File: config.mk
export PLATFORM = ihp-sg13g2
export DESIGN_NAME = entity_tile_renderer
export DESIGN_NICKNAME = d
export VERILOG_FILES = /design/src/rtl/stt8_gfx_pkg.sv /design/src/rtl/sprite_rom.sv /design/src/rtl/entity_tile_renderer.sv
export SDC_FILE = /design/constraint.sdc
export NUM_CORES = 1
export LEC_CHECK = 0
export BUFFER_PORTS_ARGS = -buffer_cell sg13g2_buf_2
export CORE_UTILIZATION = 39
export DETAILED_ROUTE_END_ITERATION = 10
export MAX_ROUTING_LAYER = Metal4
export PLACE_DENSITY = 0.6
export SLEW_MARGIN = 5
export SYNTH_ARGS = -nofsm -noshare
export SYNTH_HDL_FRONTEND = slang
export SYNTH_SLANG_ARGS = --single-unit
File: constraint.sdc
create_clock -name clk -period 2.35 [get_ports clk]
set_input_delay 0.1175 -clock clk [delete_from_list [all_inputs] [get_ports clk]]
set_output_delay 0.1175 -clock clk [all_outputs]
set_load 0.05 [all_outputs]
File: src/rtl/stt8_gfx_pkg.sv
// Shared graphics definitions for the STT8 tile renderer: entity layout,
// orientation codes and grid geometry.
package stt8_gfx_pkg;

    localparam int ENTITY_W = 14;
    localparam logic [3:0] ID_UNUSED = 4'hF;

    localparam logic [1:0] ORI_UP    = 2'b00;
    localparam logic [1:0] ORI_RIGHT = 2'b01;
    localparam logic [1:0] ORI_DOWN  = 2'b10;
    localparam logic [1:0] ORI_LEFT  = 2'b11;

    localparam int GRID_COLS = 16;
    localparam int GRID_ROWS = 15;

    // Field order matches the flat bus: {ID[13:10], orientation[9:8], location[7:0]}
    typedef struct packed {
        logic [3:0] id;
        logic [1:0] ori;
        logic [7:0] loc;
    } entity_t;

    function automatic entity_t entity_slice(input logic [ENTITY_W-1:0] raw);
        return entity_t'(raw);
    endfunction

endpackage

File: src/rtl/sprite_rom.sv
// Combinational 8x8 sprite bitmaps; row 0 is the top, col 0 is the MSB of each row byte.
// ID 15 is the unused slot and always reads 0.
module sprite_rom (
    input  logic [3:0] id,
    input  logic [2:0] row,
    input  logic [2:0] col,
    output logic       pixel
);

    logic [63:0] bmp;

    always_comb begin
        bmp = '0;
        case (id)
            4'd0:    bmp = 64'h3C42_8181_8181_423C;
            4'd1:    bmp = 64'h183C_7EFF_1818_1818;
            4'd2:    bmp = 64'hF880_80F0_8080_8181;
            4'd3:    bmp = 64'hAA55_AA55_AA55_AA55;
            4'd4:    bmp = 64'h55AA_55AA_55AA_55AA;
            4'd5:    bmp = 64'hFF81_8181_8181_81FF;
            4'd6:    bmp = 64'h0066_6600_0081_423C;
            4'd7:    bmp = 64'h0102_0408_1020_4080;
            4'd8:    bmp = 64'h8040_2010_0804_0201;
            4'd9:    bmp = 64'hFFFF_0000_FFFF_0000;
            4'd10:   bmp = 64'hF0F0_F0F0_0F0F_0F0F;
            4'd11:   bmp = 64'h1038_7CFE_7C38_1000;
            4'd12:   bmp = 64'hE7E7_E700_00E7_E7E7;
            4'd13:   bmp = 64'h3C66_C3C3_FFC3_C3C3;
            4'd14:   bmp = 64'hFE82_BAAA_BA82_FE00;
            default: bmp = '0;
        endcase
    end

    // Bit 63 is (row 0, col 0), so the index is the complement of {row, col}
    assign pixel = bmp[~{row, col}];

endmodule

File: src/rtl/entity_tile_renderer.sv
// Pixel-colour stage: maps the beam onto a 16x15 tile grid, picks the highest-priority
// entity on the tile and emits its oriented, x4-scaled sprite bit two clocks later.
module entity_tile_renderer
    import stt8_gfx_pkg::*;
#(
    parameter int NUM_ENTITIES = 4,
    parameter int H_ACTIVE     = 640,
    parameter int V_ACTIVE     = 480,
    parameter int GRID_X0      = 64,
    parameter int TILE_SHIFT   = 5
) (
    input  logic                             clk,
    input  logic                             rst_n,
    input  logic [ENTITY_W*NUM_ENTITIES-1:0] entity_flat,
    input  logic [9:0]                       counter_H,
    input  logic [9:0]                       counter_V,
    output logic                             colour,
    output logic                             frame_latched
);

    localparam int GRID_X1 = GRID_X0 + (GRID_COLS << TILE_SHIFT) - 1;

    entity_t tbl [NUM_ENTITIES];
    logic    snap;

    assign snap = (counter_V == 10'(V_ACTIVE)) && (counter_H == 10'd0);

    // Table only changes at start of vblank so a frame never mixes two entity sets
    always_ff @(posedge clk) begin
        if (!rst_n) begin
            frame_latched <= 1'b0;
            for (int k = 0; k < NUM_ENTITIES; k++)
                tbl[k] <= '{id: ID_UNUSED, ori: ORI_UP, loc: 8'h00};
        end else begin
            frame_latched <= snap;
            if (snap)
                for (int k = 0; k < NUM_ENTITIES; k++)
                    tbl[k] <= entity_slice(entity_flat[k*ENTITY_W +: ENTITY_W]);
        end
    end

    logic [9:0] gx;
    logic       in_grid;
    logic [3:0] tile_col, tile_row;
    logic [2:0] spr_r, spr_c;

    assign gx       = counter_H - 10'(GRID_X0);
    assign in_grid  = (counter_H >= 10'(GRID_X0)) && (counter_H <= 10'(GRID_X1)) &&
                      (counter_H < 10'(H_ACTIVE)) && (counter_V < 10'(V_ACTIVE));
    assign tile_col = 4'(gx >> TILE_SHIFT);
    assign tile_row = 4'(counter_V >> TILE_SHIFT);
    assign spr_c    = 3'(gx >> (TILE_SHIFT - 3));
    assign spr_r    = 3'(counter_V >> (TILE_SHIFT - 3));

    logic [NUM_ENTITIES-1:0] match;

    for (genvar k = 0; k < NUM_ENTITIES; k++) begin : g_match
        assign match[k] = (tbl[k].id != ID_UNUSED) && (tbl[k].loc == {tile_row, tile_col});
    end

    logic       hit;
    logic [3:0] win_id;
    logic [1:0] win_ori;

    // Scan from the lowest priority upward so the lowest matching index wins
    always_comb begin
        hit     = 1'b0;
        win_id  = ID_UNUSED;
        win_ori = ORI_UP;
        for (int k = NUM_ENTITIES - 1; k >= 0; k--) begin
            if (match[k]) begin
                hit     = 1'b1;
                win_id  = tbl[k].id;
                win_ori = tbl[k].ori;
            end
        end
    end

    logic       s1_in_grid, s1_hit;
    logic [3:0] s1_id;
    logic [1:0] s1_ori;
    logic [2:0] s1_r, s1_c;

    always_ff @(posedge clk) begin
        if (!rst_n) begin
            s1_in_grid <= 1'b0;
            s1_hit     <= 1'b0;
            s1_id      <= ID_UNUSED;
            s1_ori     <= ORI_UP;
            s1_r       <= '0;
            s1_c       <= '0;
        end else begin
            s1_in_grid <= in_grid;
            s1_hit     <= hit;
            s1_id      <= win_id;
            s1_ori     <= win_ori;
            s1_r       <= spr_r;
            s1_c       <= spr_c;
        end
    end

    // Display (r,c) -> source ROM (row,col); 7-x is just bitwise inversion on 3 bits
    logic [2:0] src_r, src_c;

    always_comb begin
        src_r = s1_r;
        src_c = s1_c;
        case (s1_ori)
            ORI_UP:    begin src_r = s1_r;  src_c = s1_c;  end
            ORI_RIGHT: begin src_r = ~s1_c; src_c = s1_r;  end
            ORI_DOWN:  begin src_r = ~s1_r; src_c = ~s1_c; end
            ORI_LEFT:  begin src_r = s1_c;  src_c = ~s1_r; end
            default:   begin src_r = s1_r;  src_c = s1_c;  end
        endcase
    end

    logic rom_bit;

    sprite_rom u_rom (
        .id    (s1_id),
        .row   (src_r),
        .col   (src_c),
        .pixel (rom_bit)
    );

    always_ff @(posedge clk) begin
        if (!rst_n) colour <= 1'b0;
        else        colour <= s1_in_grid & s1_hit & rom_bit;
    end

endmodule

# ---- Word-level counts from Yosys, hierarchy flattened
# Memory sizes are Yosys's and may differ from the RTL's. A register that Yosys moved wholly into a read port is not among the register bits.
# Cells that the tools add are included.
dict set report word_totals {
  regBits 12
  mem_bits_rw 56
  rom_bits 1024
  in_bits 78
  elab_cells 71
  memories 2
}
# name depth word_bits rd rd_clocked_by_memory_dff write_ports line_no
set mem_list {}
lappend mem_list {{(no name shown)} 16 64 1 1 0 sprite_rom.sv:14} ;# case (id)
lappend mem_list {tbl 4 14 4 0 4 entity_tile_renderer.sv:23} ;# entity_t tbl [NUM_ENTITIES];
dict set report op_classes {
  addsub 1
  order_cmp 5
  n_eq_ne 12
  muxes 25
  bitwise 9
  reduce_logical 10
}
# operator n
set ops {}
lappend ops {{$mux W14} 4}
lappend ops {{$eq A8 B8 Y1} 4}
lappend ops {{$pmux W3 S4} 2}
lappend ops {{$mux W4} 5}
lappend ops {{$ne A4 B4 Y1 const B} 4}
lappend ops {{$eq A10 B9 Y1 const B} 1}
lappend ops {{$ge A10 B7 Y1 const B} 1}
lappend ops {{$le A10 B10 Y1 const B} 1}
lappend ops {{$logic_not A10 Y1} 1}
lappend ops {{$lt A10 B10 Y1 const B} 1}
lappend ops {{$lt A10 B9 Y1 const B} 1}
lappend ops {{$mux W1} 9}
lappend ops {{$sub A9 B7 Y9 const B} 1}
lappend ops {{$logic_and A1 B1 Y1} 8}
lappend ops {{$mux W2} 4}
lappend ops {{$lt A6 B7 Y1 const B} 1}
lappend ops {{$bmux W1 S6} 1}
lappend ops {{$not A3 Y3} 2}
lappend ops {{$not A6 Y6} 1}
lappend ops {{$eq A2 B2 Y1 const B} 2}
lappend ops {{$or A1 B1 Y1} 4}
lappend ops {{$and A1 B1 Y1} 2}
lappend ops {{$eq A2 B1 Y1 const B} 1}
lappend ops {{$logic_not A2 Y1} 1}

# ---- Longest topological paths before layout
# Gate-level depths: netlist of the first run.
dict set report logic_depth {
  depth_word 8
  mapped_depth 15
  depth_no_buf 9
}

# ---- By module
# A second synthesis of the first run with hierarchy kept.
dict set report hier_totals {
  hier_cells 703
  area_unflattened_um2 9802.2
}
# module n_inst cells_each area_per_inst_um2 seq_area_each_um2
set by_module_without_submodules {}
lappend by_module_without_submodules {entity_tile_renderer 1 405 6782.2 3527.2}
lappend by_module_without_submodules {sprite_rom 1 298 3020.0 0.0}

# ---- Worst setup path after synthesis of the first run
# Ideal clock, no wire load.
dict set report synth_timing {
  path_kind {reg-to-reg}
  from {register s1_ori[0]}
  to {register colour}
  setup_time_ps 118
  arrival_ps 1608
  required_time_ps 2232
  setup_slack_ps 624
  stages_incl_launch_ff 10
  synth_period_minus_slack_ps 1726
  path_cell_list {dfrbpq_1 -> buf_1 -> mux2_1 -> xnor2_1 -> buf_2 -> buf_2 -> mux4_1 -> mux4_1 -> mux4_1 -> and4_1}
}
dict set report synth_between {
  elab_chain_len 6
  word_cells_on_any_way 10
  cone_classes {eq/ne (3); mux (4); bitwise (2); reduce/logical (1)}
}
# element line_no
set synth_lines {}
lappend synth_lines {{from (decl)} entity_tile_renderer.sv:81} ;# logic [1:0] s1_ori;
lappend synth_lines {{from (signal assigned)} entity_tile_renderer.sv:96} ;# s1_ori <= win_ori;
lappend synth_lines {{$eq A2 B2 Y1 (tied with other cells)} entity_tile_renderer.sv:108} ;# case (s1_ori)
lappend synth_lines {{$pmux W3 S4} entity_tile_renderer.sv:108}
lappend synth_lines {{$not A6 Y6 *} sprite_rom.sv:35} ;# assign pixel = bmp[~{row, col}];
lappend synth_lines {{$bmux W1 S6 *} sprite_rom.sv:35}
lappend synth_lines {{$mux W1 (not written as such) *} sprite_rom.sv:35}
lappend synth_lines {{$and A1 B1 Y1 *} entity_tile_renderer.sv:128} ;# else colour <= s1_in_grid & s1_hit & rom_bit;
lappend synth_lines {{to (signal assigned)} entity_tile_renderer.sv:128}
lappend synth_lines {{to (decl)} entity_tile_renderer.sv:17} ;# output logic colour,
# Every way passes the cells marked *; elsewhere a longest branch is shown, timed or not. The select of a mux whose other input is x is not followed.
# A chain may end at the register's enable or synchronous reset.

==> flow_summary_export.csv, run 1 <==
group,metric,value,unit
outcome,status,"finished with violations",
outcome,violations,"fanout limit",
synth,ys.flop_type,"dfrbpq_1",
clock_network,cts_setup_buffers,0,
synth,synth.largest_area_cell,"dfrbpq_1",
timing,rsz0062_at_grt,"no",
drt,wl_metal2,14.16,mm
setup_path,crit_required,2.56,ns
global_routing,grt.total_usage,0.1099,
final_layout,fin_area,16970,um^2
timing,layout_worst_path_cycle_share,0.9022,
clock_network,cts.htree.levels,5,
synth,synth_area,12940,um^2
drt,ant_nets,0,
global_routing,grtUsagemetal2,0.1931,
timing,hold_slack,0.2696,ns
min_path,hold_path_class,"in2reg",
timing,worstMarginPinSlew,0.5136,ns
synth,netlist-cell-type-count,36,
timing,slew_headroom,0.7952,
drt,drt_iter0_markers,333,
place,dp_cells,950,
drt,viasPerCell,5.574,
power_and_ir_drop,sequentialPowerShare,0.492,
global_routing,antenna_found_initial,0,
drt,dr_total_vias,5953,
clock_network,clk_latency,0.37,ns
final_layout,nFillCells,1770,
place,io_buffer_count,79,
floorplan,tap_cells,0,
final_layout,final-instance-count-excl-fill,1068,
drt,drc,0,
final_layout,drive_above_1_share,0.1498,
global_routing,metal4_usage,0.0007425,
drt,wirelength,27.64,mm
clock_network,clockRootBuffer,"buf_8",
timing,finalWorstSetupSlack,0.2298,ns
power_and_ir_drop,total_power,6.083,mW
drt,wl_per_cell,25.88,um
floorplan,core_area,32230,um^2
setup_path,critPathKind,"reg2reg",
drt,metal3_length,12.75,mm
clock_network,cts_buffers,49,
timing,setup_violations,0,
global_routing,metal3_usage,0.1299,
synth,ys_ff_latch,131,
clock_network,clkTransAtPathRegs,0.03,ns
power_and_ir_drop,power.net_switching,921.2,uW
synth,synth_top_area_frac,0.4961,
floorplan,die_h,217.1,um
synth,synth_warnings,1,
clock_network,postCtsResizedCells,0,
power_and_ir_drop,combPwrFrac,0.043,
synth,synth.most_common_cell,"nand2_1",
timing,max_freq,471.7,MHz
place,pre_cts_ws,0.1766,ns
place,place.gp.congestion,0.6554,
drt,wl_metal4,724,um
power_and_ir_drop,switching_share,0.1514,
power_and_ir_drop,cellInternalPower,5.161,mW
final_layout,multi_input_area,5663,um^2
clock_network,clockBufferDepth,3,
power_and_ir_drop,p_leak,1070,nW
final_layout,nets,1145,
floorplan,die_area,47150,um^2
global_routing,grt_overflow,0,
final_layout,area_growth,31.21,%
setup_path,start_kind,"register",
final_layout,seq_area,6418,um^2
power_and_ir_drop,cellPowerDensity,358.4,nW/um^2
setup_path,path_max_fanout,8,
timing,drv_slew,0,
power_and_ir_drop,power_frac_clock,0.466,
global_routing,grt_start_max_net_pins,17,
floorplan,initial_utilization,0.4013,
global_routing,grt.busiest_layer,"Metal2",
place,place_area,14380,um^2
floorplan,rows,47,
power_and_ir_drop,vdd_drop_max,0.01712,V
synth,synthCells,732,
timing,setup_tns,0,ns
final_layout,postLayoutCoreUtil,0.5266,
global_routing,first_global_vias,6299,
clock_network,clock-sinks,131,
timing,drv_fanout,1,
synth,ys_top_cells_by_area,"dfrbpq_1, nand2_1, mux4_1",
timing,hold_viol,0,
setup_path,cp_data_arrival_time,2.33,ns
final_layout,antennaDiodeCount,0,
job,max_cap_violations,0,
synth,synthTopCellsByCount,"nand2_1, dfrbpq_1, a21oi_1",
synth,avgSynthCellArea,17.67,um^2
timing,fin_skew,0.008240,ns
synth,ys_seq_area_frac,0.4961,
place,dp_hpwl,21.18,mm
global_routing,grt_pass1_wl,42.79,mm
setup_path,critPathCaptureType,"register",
floorplan,die_w,217.1,um
floorplan,top_level_ports,80,
timing,period_minus_slack,2.120,ns
clock_network,cts_tree,"done",
drt,first_pass_iters,5,
logic make-up after synthesis:
family	Yosys count	share of synthesized area
compound gates	146	0.1122
xor+xnor	47	0.05274
buf+inv	75	0.06564
flops	131	0.4961
mux	31	0.07588
other cells	1	0.0005610
simple gates	301	0.1969
cell usage in the layout, fill, tap and decap left out, types with 5 or more instances in the layout:
cell | synthesis | final
xor2_1 | 19 | 19
buf_8 | 11 | 33
mux2_1 | 10 | 10
nor2_2 | 8 | 8
a21oi_1 | 66 | 66
nor2_1 | 21 | 21
or3_1 | 7 | 7
nand2b_1 | 10 | 10
nand2_1 | 155 | 155
o21ai_1 | 50 | 50
inv_1 | 7 | 10
nand3_1 | 32 | 32
mux4_1 | 21 | 21
nor4_1 | 5 | 5
nand4_1 | 11 | 11
nor2b_1 | 5 | 5
buf_1 | 31 | 66
and2_1 | 9 | 9
a22oi_1 | 5 | 5
dfrbpq_1 | 131 | 131
buf_2 | 15 | 88
nand2_2 | 5 | 5
nor3_1 | 19 | 19
buf_16 | 1 | 16
a21o_1 | 10 | 10
a221oi_1 | 12 | 12
or2_1 | 5 | 5
xnor2_1 | 28 | 28
tiehi | 1 | 131
dlygate4sd3_1 | 0 | 66
critical path, stage by stage, from the launching register on:
cell,delay [ns]
dfrbpq_1,0.20
xor2_1,0.11
mux2_1,0.12
o21ai_1,0.12
and4_1,0.30
buf_2,0.16
a221oi_1,0.14
a21o_1,0.21
buf_1,0.13
buf_4,0.11
nand2_1,0.09
a21oi_1,0.09
nor3_1,0.17
power groups by stage:
stage	Combinational, mW	Clock, mW	Sequential (mW)
floorplan	0.131	0	3.01
CTS	0.255	2.87	2.99
global route	0.281	2.98	2.99
detailed placement	0.189	0	3.01
global placement	0.189	0	3.01
finish	0.261	2.83	2.99
timing repair:
action	CTS	global route
endpoints found under the setup margin	0	0
endpoints found under the hold margin	64	0
hold buffers	66	0
flip-flops by register name, indices dropped and copies added, names as in the netlist:
| register | cells |
|---|---|
| u_rom.bmp | 63 |
| tbl | 56 |
| s1_c | 3 |
| s1_r | 3 |
| s1_ori | 2 |
| colour | 1 |
| frame_latched | 1 |
| s1_hit | 1 |
| s1_in_grid | 1 |
layer usage:
| metal | part of all wire | vias to the layer above |
|---|---|---|
| Metal2 | 0.51 | 2663 |
| Metal5 | 0 | - |
| Metal4 | 0.026 | 0 |
| Metal3 | 0.46 | 106 |
| Metal1 | - | 3184 |
area by class of cell:
class	instances	area share
multi-input cells	525	0.3336
repair buffers	222	0.1405
tie cells	131	0.05601
inverters	7	0.002245
clock inverters	3	0.0009621
flip-flops and latches	131	0.3781
clock buffers	49	0.08862
path summary, 6_finish.rpt:
kind | cells past startpoint | to | from | slack (ns)
setup reg to reg | 12 | u_rom.bmp[44]$_DFF_P_ | tbl[1][2]$_SDFFCE_PN0P_ | 0.23
setup / recovery | 12 | u_rom.bmp[44]$_DFF_P_ | tbl[1][2]$_SDFFCE_PN0P_ | 0.23
hold reg to reg | 1 | colour$_SDFF_PN0_ | s1_in_grid$_SDFF_PN0_ | 0.27
hold / removal | 6 | tbl[1][6]$_SDFFCE_PN0P_ | counter_V[1] | 0.27
Power figures use the tool's default switching activity.
==> run 2: changes to the inputs <==
--- a/config.mk
+++ b/config.mk
@@ -9,8 +9,9 @@
 export CORE_UTILIZATION = 39
 export DETAILED_ROUTE_END_ITERATION = 10
 export MAX_ROUTING_LAYER = Metal4
-export PLACE_DENSITY = 0.6
+export PLACE_DENSITY = 0.62
 export SLEW_MARGIN = 5
 export SYNTH_ARGS = -nofsm -noshare
 export SYNTH_HDL_FRONTEND = slang
+export SYNTH_HIERARCHICAL = 1
 export SYNTH_SLANG_ARGS = --single-unit
==> constraint.sdc (replaced) <==
create_clock -name clk -period 2 [get_ports clk]
set_input_delay 0.1 -clock clk [delete_from_list [all_inputs] [get_ports clk]]
set_output_delay 0.1 -clock clk [all_outputs]
set_load 0.05 [all_outputs]
==> run 2 against run 1 <==
The flow still finishes with violations (fanout limit); utilization decreased by 0.78 points; power decreased by 36%; wire length decreased by 17%; clock skew increased by 0.0044 ns; critical endpoint is now colour$_SDFF_PN0_; flip-flop and latch count decreased by 59; maximum frequency increased by 11%; non-clock buffer count increased by 13; clock power decreased by 40%; cell count decreased by 9.1%; clock-buffer cell count decreased by 32; die area decreased by 21%.
==> flow_summary_export.csv, run 2 <==
group,metric,value,unit
power_and_ir_drop,total_power,3.914,mW
clock_network,cts.htree.levels,4,
drt,first_pass_iters,4,
global_routing,grt.total_usage,0.1163,
timing,fin_skew,0.01265,ns
floorplan,initial_utilization,0.4005,
synth,ys_seq_area_frac,0.3598,
setup_path,r2r_cells,12,
global_routing,grt_start_max_net_pins,17,
setup_path,r2r-start,"s1_ori[0]$_SDFF_PN0_",
floorplan,tap_cells,0,
timing,period_minus_slack,1.911,ns
timing,worstMarginPinSlew,0.4347,ns
min_path,hold_path_class,"in2reg",
final_layout,drive_above_1_share,0.1308,
outcome,status,"finished with violations",
clock_network,cts_buffers,17,
synth,synth.most_common_cell,"nand2_1",
synth,ys_top_cells_by_area,"dfrbpq_1, nand2_1, a21oi_1",
setup_path,start_kind,"register",
final_layout,seq_area,3529,um^2
timing,setup_tns,0,ns
min_path,worstHoldEndpoint,"tbl[0][5]$_SDFFCE_PN0P_",
drt,dr_total_vias,5622,
drt,ant_nets,0,
final_layout,final-instance-count-excl-fill,971,
place,place.gp.congestion,0.7130,
min_path,holdPathStages,3,
synth,synth_warnings,4,
global_routing,first_global_vias,5812,
final_layout,area_growth,29.50,%
clock_network,clock-sinks,72,
global_routing,antenna_found_initial,0,
power_and_ir_drop,cellPowerDensity,308.3,nW/um^2
timing,setup_violations,0,
power_and_ir_drop,p_leak,808.4,nW
setup_path,r2r-end,"colour$_SDFF_PN0_",
place,io_buffer_count,79,
clock_network,cts_tree,"done",
timing,layout_worst_path_cycle_share,0.9553,
floorplan,core_area,24470,um^2
drt,wirelength,23.02,mm
drt,wl_per_cell,23.71,um
timing,hold_viol,0,
clock_network,clk_latency,0.30,ns
setup_path,critPathKind,"reg2reg",
final_layout,largest_reg_flops,56,
place,pre_cts_ws,0.01480,ns
timing,drv_fanout,1,
power_and_ir_drop,vdd_drop_max,0.006955,V
drt,drt_iter0_markers,316,
synth,synthTopCellsByCount,"nand2_1, a21oi_1, dfrbpq_1",
final_layout,nets,1043,
setup_path,critPathCaptureType,"register",
synth,ys_ff_latch,72,
min_path,min_from,"entity_flat[5]",
floorplan,top_level_ports,80,
final_layout,largestRegisters,"tbl: 56 flops, s1_id: 4 flops",
final_layout,antennaDiodeCount,0,
synth,synthCells,703,
global_routing,grt_pass1_wl,36.76,mm
timing,max_freq,523.4,MHz
timing,finalWorstSetupSlack,0.08946,ns
final_layout,multi_input_area,5342,um^2
job,max_cap_violations,0,
synth,synth_area,9803,um^2
clock_network,clockBufferDepth,2,
setup_path,path_max_fanout,7,
final_layout,mostFrequentLayoutCells,"nand2_1, buf_2, buf_1",
setup_path,crit_required,2.17,ns
final_layout,final_common_cell,"nand2_1",
drt,drc,0,
synth,synth_top_area_frac,0.3598,
floorplan,die_h,193.5,um
floorplan,die_w,193.5,um
synth,avgSynthCellArea,13.94,um^2
timing,rsz0062_at_grt,"yes",
timing,drv_slew,0,
final_layout,regMostFlops,"tbl",
synth,netlist-cell-type-count,36,
clock_network,clkTransAtPathRegs,0.03,ns
place,dp_hpwl,17.64,mm
timing,slew_headroom,0.8266,
floorplan,die_area,37460,um^2
synth,ys.flop_type,"dfrbpq_1",
clock_network,clockRootBuffer,"buf_8",
floorplan,rows,41,
setup_path,ff2ff_setup_slack,0.09,ns
place,dp_cells,888,
setup_path,cp_data_arrival_time,2.08,ns
global_routing,grt_overflow,0,
synth,synth.largest_area_cell,"dfrbpq_1",
final_layout,nFillCells,1448,
outcome,violations,"fanout limit",
drt,viasPerCell,5.790,
## run 2: cell types whose count changed after synthesis, sizes merged, moves of 12 or more
cell	before	now
dfrbpq	131	72
a22oi	5	26
mux4	21	0
nor2b	5	25
nand2	160	142
a21oi	69	81
nand2b	10	22
## run 2: per-layer routing
layer	share of wire	wire, um	up-vias	GRT usage
Metal2	0.52	11940	2523	0.2093
Metal4	0.036	830	0	0.001779
Metal3	0.45	10250	158	0.1334
Metal5	0	0	-	-
Metal1	-	-	2941	-
## run 2: where the power goes
| group | internal (mW) | switching [mW] |
|---|---|---|
| Clock | 1.21 | 0.502 |
| Sequential | 1.90 | 0.00219 |
| Combinational | 0.162 | 0.142 |
## run 2: repair_timing
item | in CTS | in global routing
endpoints found under the setup margin | 0 | 1
endpoints found under the hold margin | 53 | 0
hold buffers | 53 | 0
gates resized for setup | 0 | 10
setup buffers | 0 | 5
## run 2: worst max-delay path: stages, from the launching register on
cell and delay [ns]:
dfrbpq_2 0.22, mux2_1 0.18, xor2_1 0.22, buf_1 0.13
buf_1 0.12, nand2_1 0.09, a22oi_1 0.10, a22oi_1 0.07
or2_1 0.12, a21oi_1 0.08, a221oi_1 0.09, a221oi_1 0.19
and4_1 0.17
## run 2: area by class of cell
cell class | instances | share of cell area
flip-flops and latches | 72 | 0.2780
repair buffers | 235 | 0.1914
tie cells | 72 | 0.04116
clock buffers | 17 | 0.05903
inverters | 14 | 0.006288
clock inverters | 8 | 0.003430
multi-input cells | 553 | 0.4208
## run 2: kinds of logic (layout without fill, tap and decap cells)
kind of cell              count (synthesis)  after routing  synth area share
AOI/OAI and AO/OA                       185            185            0.1896
xor gates and xnor gates                 41             41           0.06071
buffers and inverters                    77            274           0.09496
DFF                                      72             72            0.3598
muxes                                    14             14           0.02591
other                                     1             72         0.0007404
and+or+nand+nor                         313            313            0.2682
## run 2: worst max path at each step
stage,depth (start not counted),from,slack [ns],endpoint
after floorplan,11,s1_ori[0]$_SDFF_PN0_,0.23,colour$_SDFF_PN0_
after CTS,12,s1_ori[0]$_SDFF_PN0_,0.003,colour$_SDFF_PN0_
after global placement,12,s1_ori[0]$_SDFF_PN0_,0.05,colour$_SDFF_PN0_
after detailed placement,12,s1_ori[0]$_SDFF_PN0_,0.01,colour$_SDFF_PN0_
after global routing,11,s1_ori[0]$_SDFF_PN0_,-0.06,colour$_SDFF_PN0_
final,12,s1_ori[0]$_SDFF_PN0_,0.09,colour$_SDFF_PN0_
## run 2: stage by stage
stage          hold slack (ns)  utilization  cell area (um^2)
2_1_floorplan           0.1586            -             10320
3_3_place_gp            0.2535       0.4477             10960
3_5_place_dp            0.2591       0.4477             10960
4_1_cts              0.0003239       0.5155             12620
5_1_grt               0.001801       0.5187             12700
6_report               0.01083       0.5187             12700
